<file path="src/rtl/cache_arbiter.sv">
// cache_arbiter: round-robin sharing of one cacheline memory port between icache reads and dcache reads/writes
module cache_arbiter #(
   parameter int ADDR_W = 32,
   parameter int LINE_W = 256
) (
   input  logic              clk,
   input  logic              rst,
   input  logic              i_read,
   input  logic [ADDR_W-1:0] i_addr,
   output logic [LINE_W-1:0] i_rdata,
   output logic              i_resp,
   input  logic              d_read,
   input  logic              d_write,
   input  logic [ADDR_W-1:0] d_addr,
   input  logic [LINE_W-1:0] d_wdata,
   output logic [LINE_W-1:0] d_rdata,
   output logic              d_resp,
   output logic              m_read,
   output logic              m_write,
   output logic [ADDR_W-1:0] m_addr,
   output logic [LINE_W-1:0] m_wdata,
   input  logic [LINE_W-1:0] m_rdata,
   input  logic              m_resp
);
   localparam int OFS = $clog2(LINE_W / 8);
   typedef enum logic [1:0] {IDLE, SERVE_I, SERVE_D} state_t;
   state_t state, state_n;
   logic last_d, last_d_n, m_read_n, m_write_n, i_pend, d_pend, grant_d, wr;
   logic [ADDR_W-1:0] req_addr, m_addr_n;
   logic [LINE_W-1:0] m_wdata_n;
   assign i_rdata = m_rdata;
   assign d_rdata = m_rdata;
   assign i_resp = (state == SERVE_I) && m_resp;
   assign d_resp = (state == SERVE_D) && m_resp;
   assign i_pend = i_read;
   assign d_pend = d_read || d_write;
   // on a tie the requester that did not win last time gets the port
   assign grant_d = d_pend && (!i_pend || !last_d);
   assign wr = grant_d && d_write;
   assign req_addr = grant_d ? d_addr : i_addr;
   always_comb begin
      state_n = state;
      last_d_n = last_d;
      m_read_n = m_read;
      m_write_n = m_write;
      m_addr_n = m_addr;
      m_wdata_n = m_wdata;
      if (state == IDLE && (i_pend || d_pend)) begin
         state_n = grant_d ? SERVE_D : SERVE_I;
         last_d_n = grant_d;
         m_read_n = !wr;
         m_write_n = wr;
         m_addr_n = {req_addr[ADDR_W-1:OFS], {OFS{1'b0}}};
         m_wdata_n = wr ? d_wdata : m_wdata;
      end else if (state != IDLE && m_resp) begin
         state_n = IDLE;
         m_read_n = 1'b0;
         m_write_n = 1'b0;
      end
   end
   always_ff @(posedge clk or posedge rst) begin
      if (rst) begin
         state <= IDLE;
         last_d <= 1'b0;
         m_read <= 1'b0;
         m_write <= 1'b0;
         m_addr <= '0;
         m_wdata <= '0;
      end else begin
         state <= state_n;
         last_d <= last_d_n;
         m_read <= m_read_n;
         m_write <= m_write_n;
         m_addr <= m_addr_n;
         m_wdata <= m_wdata_n;
      end
   end
endmodule

</file>
<file path="config.mk">
export PLATFORM = ihp-sg13g2
export DESIGN_NAME = cache_arbiter
export DESIGN_NICKNAME = d
export VERILOG_FILES = /design/src/rtl/cache_arbiter.sv
export SDC_FILE = /design/constraint.sdc
export NUM_CORES = 1
export LEC_CHECK = 0
export BUFFER_PORTS_ARGS = -buffer_cell sg13g2_buf_2
export CAP_MARGIN = 10
export CORE_AREA = 20 20 459 462
export DETAILED_ROUTE_END_ITERATION = 16
export DIE_AREA = 0 0 479 482
export PLACE_DENSITY = 0.33
export REMOVE_ABC_BUFFERS = 1
export SLEW_MARGIN = 20
export SYNTH_ARGS = -nofsm -noshare
export SYNTH_HDL_FRONTEND = slang
export SYNTH_SLANG_ARGS = --single-unit
</file>
<file path="constraint.sdc">
create_clock -name clk -period 8.3 [get_ports clk]
set_input_delay 1.245 -clock clk [delete_from_list [all_inputs] [get_ports clk]]
set_output_delay 1.245 -clock clk [all_outputs]
set_load 0.1 [all_outputs]
</file>
### Yosys cells after proc, flatten, opt, wreduce, memory -nomap -nowiden

Index checks and enable logic that the tools add are counted.

| cells by class | value |
|---|---|
| reduce and logical (&&, ||, !) cells | 16 |
| equality and inequality tests | 2 |
| mux-type cells | 7 |

Operator list:

| operator | number |
|---|---|
| two-way mux 32 bit | 1 |
| logical AND 1 bit | 6 |
| two-way mux 2 bit | 3 |
| nonzero test 2 bit | 2 |
| logical NOT 1 bit | 3 |
| logical OR 1 bit | 3 |
| two-way mux 1 bit | 3 |
| == test 2 x 1 -> 1 bit, second input constant | 1 |
| == test 2 bit, second input constant | 1 |
| logical NOT 2 bit | 1 |
| AND reduction 2 bit | 1 |

| storage, ports and cells | value |
|---|---|
| flip-flop bits (word level) | 288 |

### Depth between registers and ports, before layout

Gate-level depths: netlist of the first run.

| logic depth | value |
|---|---|
| depth after elaboration | 6 |
| gate-level depth with buffers | 6 |
| depth with buffers taken out | 4 |

### Worst setup path before layout of the first run

OpenSTA, ideal clock, no wires.

| timing path | value |
|---|---|
| path kind | in2out |
| start | input m_resp |
| end | output d_resp |
| cell stages on the path | 1 |
| arrival | 1,630 ps |
| setup slack | 5,425 ps |
| path through | and3_1 |

| between the ends | value |
|---|---|
| word-level cells in the longest chain between the ends | 1 |

RTL lines:

| item | line | text |
|---|---|---|
| from (decl) | 23 | `input logic m_resp` |
| logical AND 1 bit | 34 | `assign d_resp = (state == SERVE_D) && m_resp;` |
| to (decl) | 17 | `output logic d_resp,` |

Every way passes these cells.

### Worst setup path after layout of the first run

| timing path | value |
|---|---|
| start | input i_read |
| end | register m_wdata[211] |

| between the ends | value |
|---|---|
| word-level cells in the longest chain between the ends | 5 |
| elaborated cells between the ends (all ways) | 7 |
| classes of those cells | reduce/logical (7) |

RTL lines:

| item | line | text |
|---|---|---|
| from (decl) | 8 | `input logic i_read,` |
| logical NOT 1 bit | 38 | `assign grant_d = d_pend && (!i_pend \|\| !last_d);` |
| logical OR 1 bit | 38 |  |
| logical AND 1 bit | 38 |  |
| logical AND 1 bit | 39 | `assign wr = grant_d && d_write;` |
| AND reduction 2 bit (no source line) (*) | - |  |
| to (signal assigned) | 75 | `m_wdata <= m_wdata_n;` |
| to (decl) | 21 | `output logic [LINE_W-1:0] m_wdata,` |

Every way passes the cells marked *; elsewhere a longest branch is shown, timed or not.
A chain may end at the register's enable or synchronous reset.

==> metrics, run 1 <==
status completed; iteration-0 DRC count of the detailed router between 700 and 800; detailed-routing wirelength on Metal2 between 80 and 90 mm; total number of vias about 10,000; HPWL after detailed placement 228 mm; hold buffer count at CTS 0; Clock Latency Late Sink approximately 0.29 ns; peak supply drop 0.00260 V; start point of the critical path i_read; count of antenna-violating nets left after detailed routing 0; Yosys Warn Count 1; sum of overflow across all layers after global routing 0; count of cells along the worst register-to-register path 9; share of layout cells above drive strength 1 between 40% and 50%; TritonCTS clock tree done; Metal4 wire length between 20 and 25 mm; count of inserted tapcells 0; Synth Register Bits approximately 290; overall power around 8.6 mW; vias in the first global route ~11,000; die span in x between 400 and 500 um; mean post-synth cell area between 20 and 25 um2; Final Net Count slightly below 2,000; library cells used by synthesis 20; area share of and/or/nand/nor cells after synthesis 0.495%; number of CTS-inserted buffers 45; mux cell area share after synthesis around 23%; antenna violations before repair 7; ports placed on the boundary around 1,400; count of buffers from port buffering 602; final setup fails 0; tightest slew margin relative to the limit 87.5%; worst reg-to-reg setup slack around 6.0 ns; CP Data Arrival Time between 3 and 4 ns; final worst clock skew approximately 0.01 ns; Chip Height a little under 500 um; time the worst path needs with I/O delays and setup about 3.1 ns; proportion of synthesized chip area in sequential cells a little under three fifths; number of buffers inserted to repair setup after CTS 0; CP Capture Point m_wdata[211]; die area around 0.23 mm2; Metal3 WL around 110 mm; DR WL/cell around 180 um; pins over their fanout limit 0; number of hold-slack violations in the final timing report 0; routed vias/inst 7.16; max frequency 0.319 GHz; leakage 10,400 nW; Synth top cells by count sg13g2_buf_1, sg13g2_mux2_1, sg13g2_dfrbpq_1; DRC violations left 0; dominant combinational cell family by area after synthesis multiplexers; RR Startpoint state[0]; synthesized-area fraction occupied by ao, oa, aoi and oai cells less than 1%; required time at the endpoint of the critical path 8.47 ns; number of search-and-repair iterations in the first detailed-routing pass 6; measured slew at the worst slew-check pin 0.313 ns; clock root buffer sg13g2_buf_16; path type of the worst min-delay path flip-flop to flip-flop; starting density of the core around 13%; cell depth of the worst min-delay path 2; count of clock tree sinks between 200 and 300; end of the worst register-to-register path m_wdata[211]; CP endpoint kind flip-flop; final count of pins violating max slew 0; CTS resizes 0; max_cap viols 0; Hold Path Origin m_write; Routed Wire Length ~250 mm; Synth area leader sg13g2_dfrbpq_1; post-synthesis to final-layout area growth 13.8%; largest driver fanout on the critical path 8; antenna diode instance count 0; H-tree Lvls 3; maximum number of pins on one net before global-route repair 9; flip-flop cell with the highest count after synthesis sg13g2_dfrbpq_1; gate count after technology mapping around 1,200; count of standard-cell rows about 120; share of the clock period used by the worst path between 30% and 40%; area share of xor/xnor cells in the synthesized design 0%; setup repair after global routing missed its margin false; crit start category input pin; gr usage total between 10% and 20%; Longest Clk Path Bufs 3; final estimated routing congestion in global placement just under 0.7; Final Util approximately 15%; wire length of the first global-routing pass around 280 mm; portion of synthesized cell area occupied by the leading cell type ~57%; main area contributors after synthesis sg13g2_dfrbpq_1, sg13g2_mux2_1, sg13g2_buf_1; filler cell count in the final layout 13,900; clock-pin slew reported for the worst setup and hold paths after clock tree synthesis about 0.02 ns; most frequent cell after synthesis sg13g2_buf_1; Setup CP Type input pin to flip-flop; combined area of all synthesized cells around 0.025 mm2; power density of the placed cells ~300 mW/mm2; Core Area 0.192 mm2
==> power breakdown <==
part / internal [mW] / switching [mW] / total, mW
Clock: 0.859 / 0.463 / 1.33
Combinational: 0.941 / 3.22 / 4.17
Sequential: 2.85 / 0.269 / 3.12
Total: 4.65 / 3.96 / 8.61
==> metrics by stage <==
| stage | hold WS [ns] | setup TNS [ns] | worst slack [ns] | instance area, um2 | instances |
|---|---|---|---|---|---|
| finish | 0.299 | 0 | 5.16 | 28400 | 1373 |
| global route | 0.309 | 0 | 4.97 | 28400 | 1373 |
| CTS | 0.296 | 0 | 5.12 | 28400 | 1373 |
| detailed placement | 0.289 | 0 | 4.75 | 26100 | 1324 |
| global placement | 0.296 | 0 | 4.79 | 26100 | 1324 |
| floorplan | 0.300 | -460.19 | -1.79 | 20000 | 626 |
==> area by class of cell <==
class | count | area, um2 | area share (%)
Sequential cell | 288 | 14100 | 49.8
Multi-Input combinational cell | 329 | 5810 | 20.5
Inverter | 4 | 21.8 | 0.0768
Timing Repair Buffer | 698 | 6160 | 21.7
Clock buffer | 49 | 2220 | 7.84
Tie cell | 5 | 36.3 | 0.128
==> cells in the final DEF (no fill, tap or decap) <==
cell             synthesis  final
sg13g2_a21oi_2           1      1
sg13g2_and3_1            3      3
sg13g2_buf_1           517     96
sg13g2_buf_16           22     49
sg13g2_buf_2             3    602
sg13g2_dfrbpq_1        288    288
sg13g2_inv_1             4      4
sg13g2_mux2_1          310    310
sg13g2_nand2_1           3      3
sg13g2_nand2b_1          1      1
sg13g2_nand3_1           1      1
sg13g2_nor2_1            1      1
sg13g2_nor2_2            1      1
sg13g2_nor2b_1           1      1
sg13g2_nor3_1            1      1
sg13g2_o21ai_1           5      5
sg13g2_or2_1             1      1
sg13g2_tielo             1      5
==> worst min path at each step <==
stage | end | slack, ns
6_report | m_write | 0.30
5_1_grt | m_write | 0.31
4_1_cts | m_write | 0.30
3_5_place_dp | m_write | 0.29
3_3_place_gp | m_write | 0.30
2_1_floorplan | last_d | 0.30
==> sequential cells by signal, summed over array words and instances, names as in the netlist <==
name,cells
m_write,1
m_wdata,256
last_d,1
m_read,1
m_addr,27
state,2
==> cells by family (layout without fill, tap and decap cells) <==
| logic type | Yosys count | in the layout |
|---|---|---|
| multiplexers | 310 | 310 |
| AO/OA/AOI/OAI | 6 | 6 |
| flip-flops | 288 | 288 |
| AND/OR/NAND/NOR | 13 | 13 |
| buffers and inverters | 557 | 751 |
| other | 1 | 5 |
==> worst max-delay path, stage by stage <==
cell and delay, ns:
sg13g2_buf_2 0.07, sg13g2_nand2_1 0.05, sg13g2_nand3_1 0.13, sg13g2_buf_1 0.28
sg13g2_buf_1 0.23, sg13g2_buf_1 0.25, sg13g2_buf_1 0.26, sg13g2_buf_1 0.27
sg13g2_buf_1 0.28, sg13g2_mux2_1 0.22
==> per-layer routing <==
| metal | track usage [%] | up-vias | share of wire [%] |
|---|---|---|---|
| Metal3 | 22.5 | 481 | 46 |
| Metal5 | 5.05 | - | 10 |
| Metal2 | 21.9 | 5031 | 35 |
| Metal1 | - | 4008 | - |
| Metal4 | 4.24 | 305 | 8.6 |
Power figures use the tool's default switching activity.
==> inputs of run 2 (changes only) <==
--- a/config.mk
+++ b/config.mk
@@ -5,12 +5,13 @@
 export SDC_FILE = /design/constraint.sdc
 export NUM_CORES = 1
 export LEC_CHECK = 0
+export ABC_AREA = 1
 export BUFFER_PORTS_ARGS = -buffer_cell sg13g2_buf_2
 export CAP_MARGIN = 10
-export CORE_AREA = 20 20 459 462
+export CORE_AREA = 20 20 455 458
 export DETAILED_ROUTE_END_ITERATION = 16
-export DIE_AREA = 0 0 479 482
-export PLACE_DENSITY = 0.33
+export DIE_AREA = 0 0 475 478
+export PLACE_DENSITY = 0.34
 export REMOVE_ABC_BUFFERS = 1
 export SLEW_MARGIN = 20
 export SYNTH_ARGS = -nofsm -noshare
==> constraint.sdc (replaced) <==
create_clock -name clk -period 3.05 [get_ports clk]
set_input_delay 0.4575 -clock clk [delete_from_list [all_inputs] [get_ports clk]]
set_output_delay 0.4575 -clock clk [all_outputs]
set_load 0.1 [all_outputs]
==> run 2 against run 1 <==
Against the previous run:
- routed wire length is 6.2% higher
- total power rose to 2.6 times the previous value
- non-clock buffer count increased by 104
- sequential power rose to 2.6 times the previous value
- critical path depth did not move
- die area shrank 1.7%
- worst hold slack got worse by 0.016 ns
- setup slack worse by 4.0 ns
- synthesized area increased by 9.3%
- register-to-register slack got worse by 4.7 ns
- via count is 42% higher
- critical endpoint is now m_wdata[197]
- largest cell class unchanged
- largest power group unchanged
==> metrics, run 2 <==
measured slew at the worst slew-check pin around 0.48 ns; Synth top cells by count sg13g2_nand2_1, sg13g2_buf_1, sg13g2_nand3_1; Core Area ~0.19 mm2; total number of vias around 14,000; share of total power in combinational logic a little under half; DR WL/cell around 130 um; portion of synthesized cell area occupied by the leading cell type 51.8%; most frequent standard cell in the layout excluding fill and tap cells sg13g2_buf_2; Hold Path Origin m_wdata[77]; clock-pin slew reported for the worst setup and hold paths after clock tree synthesis 0.03 ns; internal power around 12 mW; vias in the first global route approximately 14,000; Final Net Count roughly 2,700; most frequent cells in the layout sg13g2_buf_2, sg13g2_nand2_1, sg13g2_nand3_1, sg13g2_dfrbpq_1, sg13g2_buf_1; final count of pins violating max slew 0; Clock Latency Late Sink 0.28 ns; total area of multi-input combinational cells approximately 0.0074 mm2; Largest Register m_wdata; path type of the worst min-delay path flip-flop to flip-flop; count of placed standard cells in the final layout, fillers left out approximately 2,100; Longest Clk Path Bufs 3; pins over their fanout limit 0; Yosys Warn Count 1; overall power around 23 mW; sequential cell area around 0.014 mm2; required time at the endpoint of the critical path ~3.2 ns; switching part of the total 47.8%; library cells used by synthesis 20; count of buffers from port buffering 602; Final TNS setup 0 ns; peak supply drop approximately 0.013 V; largest registers in the final layout m_wdata (256), m_addr (27), state (2); count of antenna-violating nets left after detailed routing 0; final worst clock skew between 0.009 and 0.01 ns; antenna violations before repair 1; status completed; gr usage total 14.5%; hold buffer count at CTS 0; max frequency roughly 0.54 GHz; max incr delay on CP between 0.3 and 0.4 ns; die area ~0.23 mm2; crit start category input pin; proportion of synthesized chip area in sequential cells 51.8%; count of standard-cell rows 115; dpl cells slightly above 2,000; part of the total power dissipated in the clock network 16.2%; number of CTS-inserted buffers 45; combined area of all synthesized cells ~0.027 mm2; starting density of the core ~14%; CP Data Arrival Time approximately 2.0 ns; DRC violations left 0; final estimated routing congestion in global placement 0.619; power density of the placed cells around 730 mW/mm2; cell chain of the critical path buf_2 > inv_2 > a21oi_2 > buf_2 > buf_2 > buf_1 > buf_1 > buf_1 > nand3_1 > nand2_1; Synth area leader sg13g2_dfrbpq_1; ports placed on the boundary around 1,400; routed vias/inst between 6 and 7; worst reg-to-reg setup slack 1.27 ns; max_cap viols 0; filler cell count in the final layout between 10,000 and 15,000; count of inserted tapcells 0; H-tree Lvls 3; count of clock tree sinks ~290; number of search-and-repair iterations in the first detailed-routing pass 5; Design Area, Final 0.0309 mm2; antenna diode instance count 0; share of the clock period used by the worst path between 60% and 70%; smallest hold slack 0.283 ns; number of flip-flops in the largest register approximately 260; main area contributors after synthesis sg13g2_dfrbpq_1, sg13g2_nand2_1, sg13g2_buf_1; clock root buffer sg13g2_buf_16; number of buffers inserted to repair setup after CTS 0; start point of the critical path d_write; share of layout cells above drive strength 1 a little under a third; TritonCTS clock tree done; leakage about 10000 nW; gate count after technology mapping about 1,900; die span in x ~480 um; sum of overflow across all layers after global routing 0; final setup fails 0; post-synthesis to final-layout area growth 13.4%; HPWL after detailed placement roughly 240 mm; iteration-0 DRC count of the detailed router 1,178; setup repair after global routing missed its margin false; tightest slew margin relative to the limit 80.9%; DP Area 0.0287 mm2; wire length of the first global-routing pass 298 mm; sequential power share 36.3%; flip-flop cell with the highest count after synthesis sg13g2_dfrbpq_1; most frequent cell after synthesis sg13g2_nand2_1; CP endpoint kind flip-flop; largest driver fanout on the critical path 8; Setup CP Type input pin to flip-flop; Routed Wire Length between 200 and 300 mm; mean post-synth cell area between 10 and 15 um2; Chip Height ~480 um; Synth Register Bits approximately 290; time the worst path needs with I/O delays and setup roughly 1.8 ns; CTS resizes 0; number of hold-slack violations in the final timing report 0; RR Startpoint last_d; power spent charging and discharging nets about 11 mW; maximum number of pins on one net before global-route repair 9; cell with the largest stage delay on the worst path sg13g2_a21oi_2
## run 2: changes by cell type after synthesis, sizes merged
| cell | previous run | this run |
|---|---|---|
| a21oi | 1 | 3 |
| nand3 | 1 | 310 |
| nand2 | 3 | 574 |
| nand2b | 1 | 28 |
| o21ai | 5 | 4 |
| mux2 | 310 | 0 |
| buf | 553 | 618 |
| or2 | 1 | 0 |
| nor2 | 2 | 1 |
| and3 | 3 | 0 |
| inv | 4 | 36 |
| nor3 | 1 | 2 |
## run 2: worst paths after layout
kind	depth (start not counted)	endpoint
min in group asynchronous	2	m_wdata[134]
min reg2reg	2	m_wdata[77]
max in group asynchronous	5	m_wdata[129]
min	2	m_wdata[77]
max	10	m_wdata[197]
max reg2reg	8	m_wdata[197]
## run 2: layout make-up
cell class / instances / area share, %
sequential: 288 / 45.7
inverter: 36 / 0.669
timing repair buffer: 802 / 22.6
multi-input combinational: 923 / 23.8
clock buffer: 49 / 7.19
tie: 5 / 0.117
## run 2: routing by layer
metal	track usage, %	routed length (um)
Metal5	5.08	24900
Metal4	4.41	20600
Metal3	23.3	118000
Metal2	25.2	100000
## run 2: worst max-delay path, delay by kind of cell
family / cells / cell delay, ns
buf+inv: 7 / 1.02
compound gates: 1 / 0.32
simple gates: 2 / 0.19
## run 2: cell families after synthesis
| kind of cell | count (synthesis) | synth area share (%) |
|---|---|---|
| and+or+nand+nor | 916 | 26.7 |
| other | 1 | 0.0266 |
| buffers and inverters | 654 | 21.2 |
| DFF | 288 | 51.8 |
| AOI/OAI and AO/OA | 7 | 0.273 |
## run 2: power by group through the flow
stage,Clock [mW],Sequential [mW],Combinational (mW)
detailed placement,0,8.21,10.9
global placement,0,8.23,10.8
global route,3.82,8.33,11.3
finish,3.64,8.19,10.7
floorplan,0,14.0,1.99
CTS,3.68,8.20,10.8
## run 2: metrics by stage
stage	util (%)	worst slack, ns
finish	16.4	1.21
global route	16.4	0.985
CTS	16.4	1.14
detailed placement	15.2	0.809
global placement	15.2	0.843
floorplan	-	-3.81
==> inputs of run 3 (changes only) <==
==> constraint.sdc (replaced) <==
create_clock -name clk -period 1.7 [get_ports clk]
set_input_delay 0.255 -clock clk [delete_from_list [all_inputs] [get_ports clk]]
set_output_delay 0.255 -clock clk [all_outputs]
set_load 0.1 [all_outputs]
==> run 3 against run 2 <==
Against the previous run:
- largest cell class unchanged
- die area stayed put
- global-route usage is 0.088 points higher
- cell count grew 1.9%
- sequential power up 81%
- largest power group unchanged
- non-clock buffer count increased by 41
- register-to-register slack lost 1.1 ns
- setup slack got worse by 1.0 ns
==> metrics, run 3 (synthesis gave the netlist of run 2 again) <==
total number of vias 14,100; final estimated routing congestion in global placement slightly above 0.6; Final Net Count 2,724; sequential power share between 30% and 40%; Core Area between 0.15 and 0.2 mm2; power density of the placed cells 1290 mW/mm2; most frequent cells in the layout sg13g2_buf_2, sg13g2_nand2_1, sg13g2_nand3_1, sg13g2_dfrbpq_1, sg13g2_buf_1; clock-pin slew reported for the worst setup and hold paths after clock tree synthesis about 0.030 ns; max_cap viols 0; Setup CP Type flip-flop to flip-flop; time the worst path needs with I/O delays and setup 1.53 ns; tightest slew margin relative to the limit 84.9%; crit start category flip-flop; number of flip-flops in the largest register ~260; CP Data Arrival Time 1.69 ns; status completed; DRC violations left 0; switching part of the total roughly 48%; Largest Register m_wdata; internal power about 21 mW; count of standard-cell rows about 120; measured slew at the worst slew-check pin ~0.38 ns; setup repair after global routing missed its margin false; HPWL after detailed placement 240 mm; final count of pins violating max slew 0; peak supply drop roughly 0.053 V; RR Startpoint state[1]; number of hold-slack violations in the final timing report 0; TritonCTS clock tree done; wire length of the first global-routing pass ~300 mm; clock root buffer sg13g2_buf_16; Hold Path Origin m_resp; Routed Wire Length approximately 270 mm; routed vias/inst approximately 6.6; largest driver fanout on the critical path 8; maximum number of pins on one net before global-route repair 9; power spent charging and discharging nets about 19 mW; count of clock tree sinks 288; ports placed on the boundary 1,386; Chip Height about 480 um; max frequency around 0.65 GHz; dpl cells 2,094; path type of the worst min-delay path input pin to flip-flop; die area ~0.23 mm2; starting density of the core approximately 14%; max incr delay on CP approximately 0.19 ns; total area of multi-input combinational cells between 0.007 and 0.008 mm2; most frequent standard cell in the layout excluding fill and tap cells sg13g2_buf_2; sum of overflow across all layers after global routing 0; gr usage total about 15%; sequential cell area between 0.01 and 0.015 mm2; leakage around 10000 nW; part of the total power dissipated in the clock network between 10% and 20%; share of layout cells above drive strength 1 approximately 33%; number of search-and-repair iterations in the first detailed-routing pass 4; DR WL/cell 124 um; final worst clock skew roughly 0.014 ns; filler cell count in the final layout between 10,000 and 15,000; number of CTS-inserted buffers between 40 and 50; vias in the first global route between 10,000 and 15,000; final setup fails 0; H-tree Lvls 3; pins over their fanout limit 0; antenna diode instance count 0; count of inserted tapcells 0; count of antenna-violating nets left after detailed routing 0; count of placed standard cells in the final layout, fillers left out ~2,100; post-synthesis to final-layout area growth 15.8%; cell chain of the critical path inv_2 > nand2_2 > a21oi_2 > buf_1 > buf_8 > buf_2 > buf_2 > buf_1 > nand3_1 > nand2_1; iteration-0 DRC count of the detailed router approximately 1,300; Clock Latency Late Sink ~0.28 ns; cell with the largest stage delay on the worst path sg13g2_dfrbpq_1; die span in x around 480 um; largest registers in the final layout m_wdata (256), m_addr (27), state (2); start point of the critical path state[1]; count of buffers from port buffering around 600; antenna violations before repair 1; share of the clock period used by the worst path about nine tenths; overall power a little over 40 mW; share of total power in combinational logic 47.9%; required time at the endpoint of the critical path approximately 1.9 ns; CP endpoint kind flip-flop; Longest Clk Path Bufs 3
## run 3: cell types whose count changed in the layout (fill, tap and decap cells not counted)
cell,before,now
sg13g2_buf_16,49,50
sg13g2_buf_4,1,10
sg13g2_buf_8,2,15
sg13g2_buf_2,611,629
## run 3: what timing repair did
action | in CTS | in global routing
setup endpoints to repair | 32 | 4
setup buffers | 1 | 0
hold buffers | 0 | 0
pin swaps | 0 | 1
gates resized for setup | 0 | 1
## run 3: critical path: cells and delay by family, from the launching register on
| kind | cells | cell delay, ns |
|---|---|---|
| buffers and inverters | 6 | 0.77 |
| AND/OR/NAND/NOR | 3 | 0.33 |
| flip-flops | 1 | 0.19 |
| AO/OA/AOI/OAI | 1 | 0.12 |
## run 3: final cells by class
| class | count | area share (%) |
|---|---|---|
| Sequential cell | 288 | 44.7 |
| Timing Repair Buffer | 843 | 24.1 |
| Multi-Input combinational cell | 923 | 23.3 |
| Clock buffer | 49 | 7.05 |
| Inverter | 36 | 0.656 |
| Tie cell | 5 | 0.115 |
## run 3: final timing paths
check / depth (start not counted) / slack, ns / end
setup reg to reg: 10 / 0.17 / m_wdata[59]
setup / recovery: 10 / 0.17 / m_wdata[59]
min in group asynchronous: 4 / 0.44 / m_wdata[140]
hold reg to reg: 2 / 0.28 / m_wdata[187]
hold / removal: 2 / 0.14 / state[0]
max in group asynchronous: 6 / 0.75 / m_wdata[7]
## run 3: layer usage
metal	part of all wire, %	wire length (um)	vias to the layer above	global-route usage (%)
Metal1	-	-	6160	-
Metal4	7.2	19100	232	4.21
Metal2	39	102000	7135	25.4
Metal5	8.6	22900	-	4.70
Metal3	46	121000	618	23.9
## run 3: per-stage QoR
step / setup slack [ns] / instance area (um2) / utilization, % / TNS (ns) / hold slack [ns]
3_3_place_gp: 0.0447 / 29300 / 15.5 / 0 / 0.275
3_5_place_dp: -0.198 / 29300 / 15.5 / -6.52 / 0.278
5_1_grt: 0.0493 / 31500 / 16.7 / 0 / 0.0716
2_1_floorplan: -4.95 / 21700 / - / -2360.32 / 0.295
4_1_cts: 0.0867 / 31500 / 16.7 / 0 / 0.0739
6_report: 0.171 / 31500 / 16.7 / 0 / 0.143
## run 3: power by group through the flow
stage,registers [mW],logic (mW),clock network [mW]
after detailed placement,14.8,19.8,0
after floorplan,25.0,3.12,0
after global routing,15.0,20.6,6.87
final,14.8,19.5,6.54
after CTS,14.8,19.8,6.61
after global placement,14.8,19.8,0
